[src/rtl/sort_pkg.sv]
// Shared sizes, types and helpers for the min-sort emitter.
package sort_pkg;

    localparam int unsigned M = 8;
    localparam int unsigned N = 8;

    // Index width that never collapses to zero for single-entry ranges.
    function automatic int unsigned idx_width(input int unsigned n);
        return (n > 1) ? $clog2(n) : 1;
    endfunction

    localparam int unsigned IW = idx_width(M);

    typedef logic [M-1:0][N-1:0] chi_t;
    typedef logic [M-1:0]        mask_t;

    typedef enum logic [1:0] {
        IDLE,
        SCAN,
        EMIT
    } emit_state_t;

endpackage

[src/rtl/lsb_first_one.sv]
// Combinational priority encoder: index of the lowest set bit plus a found flag.
module lsb_first_one #(
    parameter int unsigned W  = 8,
    parameter int unsigned IW = 3
) (
    input  logic [W-1:0]  mask,
    output logic [IW-1:0] idx,
    output logic          found
);

    // Scan upward; the first hit wins so the lowest index is reported.
    always_comb begin
        idx   = '0;
        found = 1'b0;
        for (int i = 0; i < int'(W); i++) begin
            if (mask[i] && !found) begin
                idx   = IW'(i);
                found = 1'b1;
            end
        end
    end

endmodule

[src/rtl/min_sort_emitter.sv]
// Accepts one block of M words and emits them in ascending order (ties by lowest
// index), finding each minimum with a bit-serial MSB-first candidate-mask scan.
module min_sort_emitter #(
    parameter int unsigned  M  = sort_pkg::M,
    parameter int unsigned  N  = sort_pkg::N,
    localparam int unsigned IW = sort_pkg::idx_width(M)
) (
    input  logic                  i_clk,
    input  logic                  i_rst,
    input  logic [M-1:0][N-1:0]   i_chi,
    input  logic                  i_valid,
    output logic                  o_ready,
    output logic [N-1:0]          o_data,
    output logic [IW-1:0]         o_idx,
    output logic                  o_valid,
    input  logic                  i_ready,
    output logic                  o_last,
    output logic                  o_busy
);
    import sort_pkg::*;

    localparam int unsigned BW     = idx_width(N);
    localparam logic [BW-1:0] BitTop = BW'(N - 1);

    emit_state_t           state_q, state_d;
    logic [M-1:0][N-1:0]   word_q, word_d;
    logic [M-1:0]          active_q, active_d;
    logic [M-1:0]          cand_q, cand_d;
    logic [BW-1:0]         bit_q, bit_d;

    logic [IW-1:0]         cand_idx, act_idx;
    logic                  cand_found, act_found;
    logic [M-1:0]          slice, z, sel_onehot, act_rest;
    logic                  single;

    lsb_first_one #(.W(M), .IW(IW)) u_cand_enc (
        .mask  (cand_q),
        .idx   (cand_idx),
        .found (cand_found)
    );

    lsb_first_one #(.W(M), .IW(IW)) u_active_enc (
        .mask  (active_q),
        .idx   (act_idx),
        .found (act_found)
    );

    // Current bit slice, surviving candidates, and the last-remaining test.
    always_comb begin
        slice = '0;
        for (int k = 0; k < int'(M); k++) begin
            slice[k] = word_q[k][bit_q];
        end
        z          = cand_q & ~slice;
        sel_onehot = M'(1) << cand_idx;
        // Exactly one active bit: clearing the lowest one leaves nothing.
        act_rest   = active_q & ~(M'(1) << act_idx);
        single     = act_found && (act_rest == '0);
    end

    // FSM state register.
    always_ff @(posedge i_clk or posedge i_rst) begin
        if (i_rst) begin
            state_q <= IDLE;
        end else begin
            state_q <= state_d;
        end
    end

    // FSM next-state logic.
    always_comb begin
        state_d = state_q;
        unique case (state_q)
            IDLE:    if (i_valid) state_d = SCAN;
            SCAN:    if (bit_q == '0) state_d = EMIT;
            EMIT:    if (i_ready) state_d = single ? IDLE : SCAN;
            default: state_d = IDLE;
        endcase
    end

    // FSM outputs, decoded from registered state only.
    always_comb begin
        o_ready = (state_q == IDLE);
        o_busy  = (state_q != IDLE);
        o_valid = (state_q == EMIT) && cand_found;
        o_idx   = o_valid ? cand_idx : '0;
        o_data  = o_valid ? word_q[cand_idx] : '0;
        o_last  = o_valid && single;
    end

    // Datapath next state: load, one slice per SCAN cycle, retire on handshake.
    always_comb begin
        word_d   = word_q;
        active_d = active_q;
        cand_d   = cand_q;
        bit_d    = bit_q;
        unique case (state_q)
            IDLE: begin
                if (i_valid) begin
                    word_d   = i_chi;
                    active_d = '1;
                    cand_d   = '1;
                    bit_d    = BitTop;
                end
            end
            SCAN: begin
                // An empty z means every candidate shares this bit; keep them all.
                if (z != '0) cand_d = z;
                if (bit_q != '0) bit_d = bit_q - 1'b1;
            end
            EMIT: begin
                if (i_ready) begin
                    active_d = active_q & ~sel_onehot;
                    if (single) begin
                        cand_d = '0;
                    end else begin
                        cand_d = active_q & ~sel_onehot;
                        bit_d  = BitTop;
                    end
                end
            end
            default: ;
        endcase
    end

    // Datapath registers.
    always_ff @(posedge i_clk or posedge i_rst) begin
        if (i_rst) begin
            word_q   <= '0;
            active_q <= '0;
            cand_q   <= '0;
            bit_q    <= BitTop;
        end else begin
            word_q   <= word_d;
            active_q <= active_d;
            cand_q   <= cand_d;
            bit_q    <= bit_d;
        end
    end

endmodule

[config.mk]
export PLATFORM = ihp-sg13g2
export DESIGN_NAME = min_sort_emitter
export DESIGN_NICKNAME = d
export VERILOG_FILES = /design/src/rtl/sort_pkg.sv /design/src/rtl/lsb_first_one.sv /design/src/rtl/min_sort_emitter.sv
export SDC_FILE = /design/constraint.sdc
export NUM_CORES = 1
export LEC_CHECK = 0
export BUFFER_PORTS_ARGS = -buffer_cell sg13g2_buf_2
export CAP_MARGIN = 20
export CORE_MARGIN = 17
export CORE_UTILIZATION = 58
export CTS_CLUSTER_DIAMETER = 60
export CTS_CLUSTER_SIZE = 5
export DETAILED_ROUTE_END_ITERATION = 10
export PLACE_DENSITY = 0.85
export RECOVER_POWER = 25
export SYNTH_ARGS = -nofsm -noshare
export SYNTH_HDL_FRONTEND = slang
export SYNTH_HIERARCHICAL = 1
export SYNTH_SLANG_ARGS = --single-unit
[constraint.sdc]
create_clock -name i_clk -period 2.8 [get_ports i_clk]
set_clock_uncertainty 0.1 [all_clocks]
set_input_delay 0.56 -clock i_clk [delete_from_list [all_inputs] [get_ports i_clk]]
set_output_delay 0.56 -clock i_clk [all_outputs]
set_load 0.1 [all_outputs]
After elaboration in Yosys (flattened, before gate mapping)
Cells that the tools add are included.
- shift-type cells: 2
- eq/ne operators: 8
- $add $sub $neg: 1
- bitwise operators: 6
- muxes and demuxes: 67
- reduce and logical (&&, ||, !) cells: 44
- order comparisons: 2
- operators with widths (cell ; number):
    $mux W8 ; 7
    $mux W3 ; 13
    $mux W1 ; 27
    $and A8 B8 Y8 ; 3
    $bmux W1 S3 ; 8
    $bmux W8 S3 ; 1
    $not A8 Y8 ; 3
    $pmux W8 S3 ; 1
    $logic_and A1 B1 Y1 ; 17
    $pmux W8 S2 ; 1
    $shl A1 B3 Y8 const A ; 2
    $logic_not A1 Y1 ; 14
    $mux W2 ; 7
    $ne A2 B2 Y1 const B ; 6
    $pmux W3 S3 ; 1
    $logic_not A8 Y1 ; 1
    $lt A3 B4 Y1 const B ; 2
    $reduce_bool A8 Y1 ; 1
    $pmux W2 S3 ; 1
    $reduce_and A3 Y1 ; 2
    $reduce_bool A3 Y1 ; 2
    $reduce_and A5 Y1 ; 1
    $reduce_and A4 Y1 ; 1
    $reduce_bool A2 Y1 ; 2
    other kinds (6) ; 6
- word-level logic and storage cells: 142
- register bits: 85
- bits of input ports: 68

Logic depth before layout (Yosys ltp)
Gate-level depths: netlist (run 1).
- depth after elaboration: 30
- gate-level depth with buffers: 10
- gate-level depth less buffers: 9

Modules after synthesis
Netlist (run 1), hierarchy kept.
- by module, submodules not included (module ; seq. area each (um^2) ; cells an instance ; times used ; area an instance (um^2)):
    min_sort_emitter ; 4164.0 ; 386 ; 1 ; 8658.1
    lsb_first_one ; 0.0 ; 16 ; 2 ; 154.2

Least setup slack after synthesis (run 1)
No wires, ideal clock.
- path kind: register -> output
- from: register cand_q[4]
- to: output port o_data[5]
- setup slack: 419 ps
- cell stages (with the launch flop): 10
- data required time: 2140 ps
- data arrival time: 1721 ps
- path through: dfrbpq_1 > nor2_1 > o21ai_1 > a21oi_1 > buf_2 > buf_2 > buf_2 > mux4_1 > nand2_1 > a21oi_1
- longest elaborated chain between the ends: 14
- elaborated cells on any way between the ends: 19
- ends and longest elaborated chain (what ; RTL line ; RTL):
    start: declaration ; min_sort_emitter.sv:28 ; logic [M-1:0] cand_q, cand_d;
    start signal: assignment ; min_sort_emitter.sv:136 ; cand_q <= cand_d;
    $logic_and A1 B1 Y1 * ; lsb_first_one.sv:16 ; if (mask[i] && !found) begin
    $mux W1 ; lsb_first_one.sv:16 ;
    $logic_not A1 Y1 ; lsb_first_one.sv:16 ;
    $logic_and A1 B1 Y1 ; lsb_first_one.sv:16 ;
    $mux W1 ; lsb_first_one.sv:16 ;
    $logic_not A1 Y1 ; lsb_first_one.sv:16 ;
    $logic_and A1 B1 Y1 ; lsb_first_one.sv:16 ;
    $mux W1 ; lsb_first_one.sv:16 ;
    $logic_not A1 Y1 ; lsb_first_one.sv:16 ;
    $logic_and A1 B1 Y1 ; lsb_first_one.sv:16 ;
    $mux W3 * ; lsb_first_one.sv:16 ;
    named net cand_idx[1] ; min_sort_emitter.sv:31 ; logic [IW-1:0] cand_idx, act_idx;
    $bmux W8 S3 * ; min_sort_emitter.sv:87 ; o_data = o_valid ? word_q[cand_idx] : '0;
    $mux W8 (not written as such) * ; min_sort_emitter.sv:87 ;
    $mux W8 * ; min_sort_emitter.sv:87 ;
    end: declaration ; min_sort_emitter.sv:13 ; output logic [N-1:0] o_data,
The timed path passes the listed nets; every way through them passes the cells marked *. The select of a mux whose other input is x is not followed.

Worst setup path in the final report (run 1)
- from: register cand_q[4]
- to: output port o_data[0]
Same word-level chain as after synthesis.

==> out/results.ini, run 1 <==
[layout]
area_growth_syn_to_layout_pct=12.87
fin_area_sq_um=10120
drive_above_1_share_pct=21.18
fin_cells=543
num-nets-final=602
n_antenna_cell=0
post-route-util_pct=67.56

[synthesis]
synthTopCellsByArea=dfrbpq_1 46%, mux2_1 21%, mux4_1 11%
yosysTopAreaCell=dfrbpq_1
synthesis.instances=418
syn-num-nets=486
syn_area_sq_um=8967
yosysUniqueCellTypes=32
ys_ff_latch=85
synth_top_area_share_pct=46.44
ys_seq_area_share_pct=46.44
syn-mean-instance-area_sq_um=21.45
yosysWarnings=5

[worst_setup_path]
timing.critical_path.buf_inv=2
max_stage_delay_ps=440
r2r_end=cand_q[2]
crit_family=compound AO/OA/AOI/OAI gates
reg2reg_depth=11
critPathSlowestCell=a21oi_1
critPathLaunchType=flop
crit_type=reg -> out
crit_chain=nor2_1 > o21ai_1 > a21oi_1 > buf_2 > mux4_1 > nand2_1 > a21oi_1 > buf_2
cp.arrival_ps=2020
cp-end-kind=output port
cp_max_fo=7
r2r-start=cand_q[4]
cp.required_ps=2140
r2r_slack_ps=740

[sta]
min_period_over_period_pct=95.58
fmax_mhz=373.7
setup_slack_ps=123.8
drv_fanout=1
final-max-slew-violation-count=0
period_needed_ps=2676
max-slew-margin-rel_pct=78.39
tightest_slew_ps=541.7
whs_ps=234.8
grt_setup_unrepaired=no
hold_viol=0
setup_tns_ps=0
final-setup-viol-count=0

[grt]
grt_pass1_vias=3832
grt_max_degree=17
grt_first_pass_wirelength_microns=26830
antenna_found_initial=0
track_usage_pct=9.657
grt_remaining_overflow=0

[placement]
portBuffers=82
placed_cell_area_sq_um=9669
hpwl_microns=13680
gp_congestion=0.5471
place_inst=515
dp_slack_ps=540.4

[drt]
vias=3662
drt_iter0_drc=219
route.detailed.wl_per_inst_microns=31.51
drt_pass1_iterations=4
viasPerCell=6.744
drt-total-wl_microns=17110
drc_errors=0
detail-route-antenna-nets=0

[floorplan]
initial_utilization_pct=59.86
fp.dieArea_sq_um=25070
std_cell_rows=32
nWellTaps=0
die_y_microns=158.3
core_sq_um=14980
die_x_microns=158.3
num_io_pins=83

[power]
switching_share_pct=28.07
power_density_nw_per_um2=598.6
p_total_mw=6.058
intPower_mw=4.357
leakagePower_nw=384.6
p_switching_mw=1.701
p_clk_share_pct=12.6
peakVddDrop_uv=6673
comb_power_share_pct=40.6
p_seq_share_pct=46.8

[cts]
clkSinkCount=85
postCtsSetupRepairBufs=0
postCtsResizedCells=0
numCtsBuffers=17
cts_max_path_buffers=2
ctsRootBufferMaster=buf_4
clk_latency_ps=340
cts.htree.levels=4
cts_tree=built
clkTransAtPathRegs_ps=30
cts_hold_buf=0

[job]
drv_cap=0

[worst_hold_path]
hold_path_end=word_q[22]
hold_depth=1
min_path_type=reg -> reg
hp-start=word_q[22]

[run_status]
failed_checks=max-fanout violations
status=finished with violations

-- placed cells by master (no fill, tap or decap) --
| cell | n |
|---|---|
| a21o_1 | 1 |
| a21oi_1 | 19 |
| a21oi_2 | 2 |
| a221oi_1 | 3 |
| a22oi_1 | 9 |
| and2_1 | 8 |
| and4_1 | 1 |
| buf_1 | 44 |
| buf_2 | 84 |
| buf_4 | 1 |
| buf_8 | 17 |
| dfrbpq_1 | 85 |
| inv_1 | 27 |
| inv_4 | 1 |
| mux2_1 | 102 |
| mux4_1 | 25 |
| nand2_1 | 21 |
| nand2b_1 | 16 |
| nand2b_2 | 3 |
| nand3_1 | 4 |
| nand3b_1 | 4 |
| nor2_1 | 16 |
| nor2_2 | 2 |
| nor2b_1 | 12 |
| nor2b_2 | 2 |
| nor3_1 | 4 |
| nor4_1 | 3 |
| nor4_2 | 3 |
| o21ai_1 | 18 |
| or2_1 | 5 |
| or3_1 | 1 |
-- cell usage after synthesis --
master	number
and4_1	1
mux4_1	25
or3_1	1
buf_4	1
nand2_1	21
buf_1	13
a21oi_1	19
a22oi_1	9
and2_1	8
nor2b_1	12
a21oi_2	2
buf_16	2
buf_8	4
or2_1	5
nor2b_2	2
nor3_1	4
inv_1	16
nand3b_1	4
nor2_1	16
nor2_2	2
nand2b_2	3
o21ai_1	18
nand3_1	4
nor4_2	3
dfrbpq_1	85
buf_2	12
nand2b_1	16
a221oi_1	3
inv_4	1
mux2_1	102
a21o_1	1
nor4_1	3
-- power groups by stage --
stage / clock, mW / sequential, mW / combinational, mW
3_3_place_gp: 0 / 2.84 / 2.36
4_1_cts: 0.772 / 2.84 / 2.43
5_1_grt: 0.828 / 2.91 / 2.63
6_report: 0.764 / 2.84 / 2.46
2_1_floorplan: 0 / 2.66 / 2.16
3_5_place_dp: 0 / 2.86 / 2.42
-- final cells by class --
| class | count | area, sq um |
|---|---|---|
| clock buffer | 17 | 391.9 |
| sequential | 85 | 4164 |
| fill | 640 | 4859 |
| clock inverter | 11 | 59.88 |
| multi-input combinational | 284 | 4302 |
| inverter | 17 | 97.98 |
| timing repair buffer | 129 | 1105 |
-- per-layer routing --
metal   track usage (%)  wire [microns]  up-vias
Metal1                -               -     1846
Metal2            25.34            9249     1696
Metal3            14.26            7036      117
Metal4           0.2932             807        3
Metal5                0              18        -
-- flip-flops by register name, indices dropped and copies added (netlist names) --
| register | flops |
|---|---|
| cand_q | 8 |
| state_q | 2 |
| bit_q | 3 |
| word_q | 64 |
| active_q | 8 |
-- kinds of logic after synthesis --
logic type	synth area share, %
muxes	31.26
and+or+nand+nor	10.93
DFF	46.44
AOI/OAI and AO/OA	5.784
buffers and inverters	5.585
-- worst max path at each step --
| stage | from | end | slack, ps | depth (start not counted) |
|---|---|---|---|---|
| final | cand_q[4] | o_data[0] | 120 | 8 |
| after global routing | cand_q[6] | o_idx[1] | 10 | 7 |
| after CTS | cand_q[4] | o_data[0] | 190 | 8 |
| after detailed placement | cand_q[4] | o_data[0] | 540 | 8 |
| after global placement | cand_q[4] | o_data[4] | 570 | 8 |
| after floorplan | cand_q[4] | o_data[5] | 420 | 9 |
-- worst register-to-register path, delay by kind of cell, from the launching register on --
| kind | cells | stage delay (ps) |
|---|---|---|
| AO/OA/AOI/OAI | 4 | 690 |
| buffers and inverters | 3 | 530 |
| flip-flops | 1 | 220 |
| multiplexers | 1 | 130 |
| AND/OR/NAND/NOR | 3 | 290 |
(Power assumes the default switching activity.)
==> inputs of run 2 (changes only) <==
--- a/config.mk
+++ b/config.mk
@@ -8,11 +8,11 @@
 export BUFFER_PORTS_ARGS = -buffer_cell sg13g2_buf_2
 export CAP_MARGIN = 20
 export CORE_MARGIN = 17
-export CORE_UTILIZATION = 58
+export CORE_UTILIZATION = 52
 export CTS_CLUSTER_DIAMETER = 60
 export CTS_CLUSTER_SIZE = 5
 export DETAILED_ROUTE_END_ITERATION = 10
-export PLACE_DENSITY = 0.85
+export PLACE_DENSITY = 0.8
 export RECOVER_POWER = 25
 export SYNTH_ARGS = -nofsm -noshare
 export SYNTH_HDL_FRONTEND = slang
==> constraint.sdc (replaced) <==
create_clock -name i_clk -period 2.2 [get_ports i_clk]
set_clock_uncertainty 0.1 [all_clocks]
set_input_delay 0.44 -clock i_clk [delete_from_list [all_inputs] [get_ports i_clk]]
set_output_delay 0.44 -clock i_clk [all_outputs]
set_load 0.1 [all_outputs]
==> run 2 against run 1 <==
The flow still finishes with violations (max-fanout violations). Worst hold slack lost 67 ps. Sequential power grew 28%. First-iteration DRC count grew 5.9%.
==> out/results.ini, run 2 (synthesized netlist as in run 1, its figures left out) <==
[cts]
cts_tree=built
cts_hold_buf=0  ; unchanged
numCtsBuffers=17  ; unchanged
cts.htree.levels=4  ; unchanged
clkTransAtPathRegs_ps=40  ; about the same
ctsRootBufferMaster=buf_4
clk_latency_ps=340  ; about the same
clkSinkCount=85  ; unchanged
cts_max_path_buffers=2  ; unchanged

[sta]
min_period_over_period_pct=96.85
drv_fanout=1  ; unchanged
whs_ps=167.4  ; -67.41 ps
final-setup-viol-count=0  ; unchanged
tightest_slew_ps=326.3  ; -215.4 ps
max-slew-margin-rel_pct=86.99  ; +8.6 points
grt_setup_unrepaired=yes
hold_viol=0  ; unchanged
final-max-slew-violation-count=0  ; unchanged
period_needed_ps=2131
fmax_mhz=469.3

[drt]
drt_pass1_iterations=4  ; unchanged
route.metal3.wl_microns=7426  ; +5.5%
detail-route-antenna-nets=0  ; unchanged
wl_metal2_microns=9716  ; +5.0%
drc_errors=0  ; unchanged
wl_metal4_microns=810  ; +0.37%
drt_iter0_drc=232  ; +5.9%
route.detailed.wl_per_inst_microns=32.66  ; +3.6%
drt-total-wl_microns=17960  ; +5.0%
vias=3747  ; +2.3%
viasPerCell=6.813  ; +1.0%

[placement]
portBuffers=82  ; unchanged
gp_congestion=0.5263  ; -3.8%
hpwl_microns=14290  ; +4.5%

[layout]
num-nets-final=609  ; +1.2%
n_antenna_cell=0  ; unchanged
fill_cells=780  ; +22%
top_regs=word_q: 64 flops, active_q: 8 flops, cand_q: 8 flops
post-route-util_pct=63.24  ; -4.3 points
layout_commonest_cell=mux2_1
drive_above_1_share_pct=27.27  ; +6.1 points
area_growth_syn_to_layout_pct=18.33
final_cell_mix=102 x mux2_1, 80 x buf_2, 76 x dfrbpq_1, 43 x buf_1, 26 x inv_1
largest_reg_flops=64  ; unchanged
regMostFlops=word_q

[grt]
antenna_found_initial=0  ; unchanged
track_usage_pct=9.160  ; -0.50 points
grt_first_pass_wirelength_microns=27760  ; +3.5%
grt_remaining_overflow=0  ; unchanged
grt_pass1_vias=3828  ; -0.10%
grt_max_degree=17  ; unchanged

[power]
p_seq_share_pct=46.2  ; -0.6 points
p_switching_mw=2.237  ; +32%
intPower_mw=5.607  ; +29%
comb_power_share_pct=41.4  ; +0.8 points
leakagePower_nw=474.4  ; +23%
switching_share_pct=28.52  ; +0.45 points
power_density_nw_per_um2=739.3  ; +24%
p_clk_share_pct=12.4  ; -0.2 points
peakVddDrop_uv=7380  ; +11%

[worst_setup_path]
cp.arrival_ps=1590  ; -430 ps
cp_max_fo=8  ; +1
cp-end-kind=output port
r2r_slack_ps=350  ; -390 ps
critPathLaunchType=flop
cp.required_ps=1660  ; -480 ps
crit_type=reg -> out

[job]
drv_cap=0  ; unchanged

[floorplan]
die_y_microns=165.3  ; +4.4%
std_cell_rows=34  ; +6.3%
nWellTaps=0  ; unchanged
die_x_microns=165.3  ; +4.4%
num_io_pins=83  ; unchanged
fp.dieArea_sq_um=27330  ; +9.0%
initial_utilization_pct=53.44  ; -6.4 points
core_sq_um=16780  ; +12%

[run_status]
failed_checks=max-fanout violations
status=finished with violations

[worst_hold_path]
min_path_type=in -> reg

==> run 2: changes by cell type in the layout (fill, tap and decap cells not counted), sizes merged <==
| cell | change |
|---|---|
| buf | +7 |
==> run 2: through the flow <==
step           instances  setup TNS [ps]  power [mW]  setup slack, ps  cell area (sq um)
2_1_floorplan        418               0       6.153            78.79               9012
3_3_place_gp         515               0       6.610            321.8              10000
3_5_place_dp         515               0       6.735            221.7              10000
4_1_cts              544               0       7.740            8.823              10500
5_1_grt              550          -259.1       8.217           -50.72              10610
6_report             550               0       7.844            69.26              10610
==> run 2: worst max-delay path, stage by stage (launching register included) <==
cell and delay, ps:
dfrbpq_2 210, nor2_1 90, o21ai_1 100, a21oi_2 110, buf_4 180, mux4_1 280, nand2_1 70, a21oi_2 100
buf_16 120
==> run 2: worst paths after layout <==
kind / startpoint / endpoint / depth (start not counted)
setup / recovery: cand_q[4] / o_data[4] / 8
hold / removal: i_ready / state_q[1] / 2
setup reg to reg: bit_q[1] / cand_q[0] / 7
hold reg to reg: word_q[22] / word_q[22] / 1
max in group asynchronous: i_rst / active_q[1] / 4
min in group asynchronous: i_rst / word_q[15] / 2
==> run 2: final cells by class <==
class | count | area, sq um | area share [%]
multi-input cells | 284 | 4387 | 41.35
flip-flops and latches | 85 | 4180 | 39.40
repair buffers | 136 | 1491 | 14.06
clock buffers | 17 | 391.9 | 3.694
inverters | 17 | 99.79 | 0.9405
clock inverters | 11 | 59.88 | 0.5643
==> run 2: power by group through the flow <==
stage	clock, mW	sequential (mW)	combinational (mW)
floorplan	0	3.38	2.77
global placement	0	3.61	3.00
detailed placement	0	3.64	3.10
CTS	0.990	3.62	3.13
global route	1.05	3.71	3.46
finish	0.974	3.63	3.24
==> run 2: per-layer routing <==
metal   vias up  track usage, %  share of wire (%)
Metal5        -               0              0.056
Metal4        2               0                4.5
Metal3      124           13.63                 41
Metal2     1761           24.21                 54
Metal1     1860               -                  -
==> run 2: timing repair <==
item,CTS,global route
pin swaps,0,7
gates resized for setup,10,18
endpoints found under the setup margin,10,11
setup buffers,1,6
==> inputs of run 3 (changes only) <==
--- a/config.mk
+++ b/config.mk
@@ -14,6 +14,8 @@
 export DETAILED_ROUTE_END_ITERATION = 10
 export PLACE_DENSITY = 0.8
 export RECOVER_POWER = 25
+export REMOVE_ABC_BUFFERS = 1
+export SLEW_MARGIN = 10
 export SYNTH_ARGS = -nofsm -noshare
 export SYNTH_HDL_FRONTEND = slang
 export SYNTH_HIERARCHICAL = 1
==> run 3 against run 2 <==
Count of clock-buffer cells in the layout unchanged. Non-clock buffer count up 17. Utilization up 1.1 points. Critical path type unchanged. The flow still finishes with violations (max-fanout violations). Fmax down 2.4%.
==> out/results.ini, run 3 (synthesized netlist as in run 1, its figures left out) <==
[job]
drv_cap=0  ; unchanged

[floorplan]
die_x_microns=165.3  ; unchanged
std_cell_rows=34  ; unchanged
fp.dieArea_sq_um=27330  ; unchanged
initial_utilization_pct=53.44  ; unchanged
core_sq_um=16780  ; unchanged
die_y_microns=165.3  ; unchanged
num_io_pins=83  ; unchanged
nWellTaps=0  ; unchanged

[cts]
ctsRootBufferMaster=buf_4
cts_tree=built
cts.htree.levels=4  ; unchanged
clk_latency_ps=340  ; about the same
clkSinkCount=85  ; unchanged
clkTransAtPathRegs_ps=30  ; about the same
numCtsBuffers=17  ; unchanged
cts_max_path_buffers=2  ; unchanged

[drt]
drt-total-wl_microns=18580  ; +3.4%
drt_iter0_drc=249  ; +7.3%
drt_pass1_iterations=5  ; +1
detail-route-antenna-nets=0  ; unchanged
vias=3851  ; +2.8%
drc_errors=0  ; unchanged
viasPerCell=6.792  ; -0.31%
route.detailed.wl_per_inst_microns=32.77  ; +0.33%

[worst_setup_path]
cp.arrival_ps=1640  ; +50 ps
critPathLaunchType=flop
crit_chain=nor2_1 > o21ai_1 > a21oi_2 > buf_8 > mux4_1 > nand2_1 > a21oi_2 > buf_16
cp_max_fo=8  ; unchanged
crit_type=reg -> out
critPathSlowestCell=dfrbpq_1
max_stage_delay_ps=240  ; -40 ps
critPathMostFrequentCell=a21oi_2
cp-end-kind=output port
cp.required_ps=1660  ; about the same

[sta]
min_period_over_period_pct=99.27  ; +2.4 points
tightest_slew_ps=288.1  ; -38.18 ps
final-setup-viol-count=0  ; unchanged
hold_viol=0  ; unchanged
final-max-slew-violation-count=0  ; unchanged
period_needed_ps=2184  ; +53.18 ps
grt_setup_unrepaired=yes
drv_fanout=1  ; unchanged
setup_slack_ps=16.08  ; -53.18 ps
fmax_mhz=457.9  ; -2.4%
max-slew-margin-rel_pct=88.51  ; +1.5 points

[layout]
drive_above_1_share_pct=26.46  ; -0.82 points
fin_cells=567  ; +3.1%
regMostFlops=word_q
final_cell_mix=102 x mux2_1, 75 x dfrbpq_1, 74 x buf_2, 62 x buf_1, 26 x inv_1
layout_commonest_cell=mux2_1
num-nets-final=626  ; +2.8%
top_regs=word_q: 64 flops, active_q: 8 flops, cand_q: 8 flops
largest_reg_flops=64  ; unchanged
n_antenna_cell=0  ; unchanged
area_growth_syn_to_layout_pct=20.32

[placement]
hpwl_microns=14250  ; -0.28%
place_inst=516  ; +0.19%
portBuffers=82  ; unchanged
dp_slack_ps=159.4  ; -62.25 ps
gp_congestion=0.5348  ; +1.6%

[power]
leakagePower_nw=468.6  ; -1.2%
power_density_nw_per_um2=737.7  ; -0.22%
peakVddDrop_uv=8436  ; +14%

[grt]
antenna_found_initial=0  ; unchanged
grt_first_pass_wirelength_microns=27580  ; -0.65%
grt_pass1_vias=3909  ; +2.1%
grt_max_degree=17  ; unchanged
grt_remaining_overflow=0  ; unchanged
track_usage_pct=9.230  ; +0.070 points

[worst_hold_path]
min_path_type=in -> reg

[run_status]
status=finished with violations
failed_checks=max-fanout violations

## run 3: cell types whose count changed in the layout (fill, tap and decap cells not counted), moves of 2 or more
cell	delta
nor3_1	-2
buf_1	+19
buf_2	-6
nand2_1	-2
nor3_2	+2
buf_8	+6
nand2_2	+2
## run 3: critical path, delay by kind of cell (launching register included)
family | cells | cell delay [ps]
and+or+nand+nor | 2 | 200
DFF | 1 | 240
muxes | 1 | 230
AOI/OAI and AO/OA | 3 | 370
buffers and inverters | 2 | 260
## run 3: cell type report
type | count | area (sq um)
clock buffer | 17 | 391.9
clock inverter | 11 | 59.88
fill | 763 | 5991
inverter | 17 | 99.79
multi-input combinational | 284 | 4398
sequential | 85 | 4182
timing repair buffer | 153 | 1657
## run 3: final timing paths
kind,start,slack (ps),cells past startpoint,endpoint
hold reg to reg,word_q[18],240,1,word_q[18]
hold / removal,i_ready,180,2,state_q[1]
setup / recovery,cand_q[4],20,8,o_data[4]
max in group asynchronous,i_rst,1090,4,bit_q[1]
setup reg to reg,active_q[5],80,17,bit_q[0]
min in group asynchronous,i_rst,340,2,word_q[41]
## run 3: what timing repair did
item | CTS | global route
endpoints found under the hold margin | 0 | 0
gates cloned | 0 | 0
gates resized for setup | 18 | 26
pin swaps | 3 | 13
setup buffers | 9 | 16
endpoints found under the setup margin | 10 | 22
hold buffers | 0 | 0
## run 3: through the flow
| stage | TNS (ps) | cell area [sq um] | power [mW] | utilization [%] | hold WS [ps] |
|---|---|---|---|---|---|
| global route | -778.5 | 10790 | 8.328 | 64.30 | 148.7 |
| detailed placement | 0 | 9937 | 6.712 | 59.22 | 225.9 |
| floorplan | -71840 | 8564 | 6.086 | - | 209.1 |
| global placement | 0 | 9937 | 6.608 | 59.22 | 223.3 |
| CTS | 0 | 10550 | 7.751 | 62.86 | 174.3 |
| finish | 0 | 10790 | 7.959 | 64.30 | 178.8 |
## run 3: metal layers
| metal | vias up | GRT usage (%) | wire, microns |
|---|---|---|---|
| Metal5 | - | 0 | 3 |
| Metal4 | 2 | 0.7080 | 1153 |
| Metal3 | 167 | 12.73 | 7018 |
| Metal2 | 1792 | 24.98 | 10410 |
| Metal1 | 1890 | - | - |
## run 3: where the power goes
group	total, mW	switching (mW)	internal (mW)
logic	3.35	1.35	2.00
clock network	0.977	0.413	0.564
registers	3.63	0.520	3.11
total	7.96	2.29	5.67
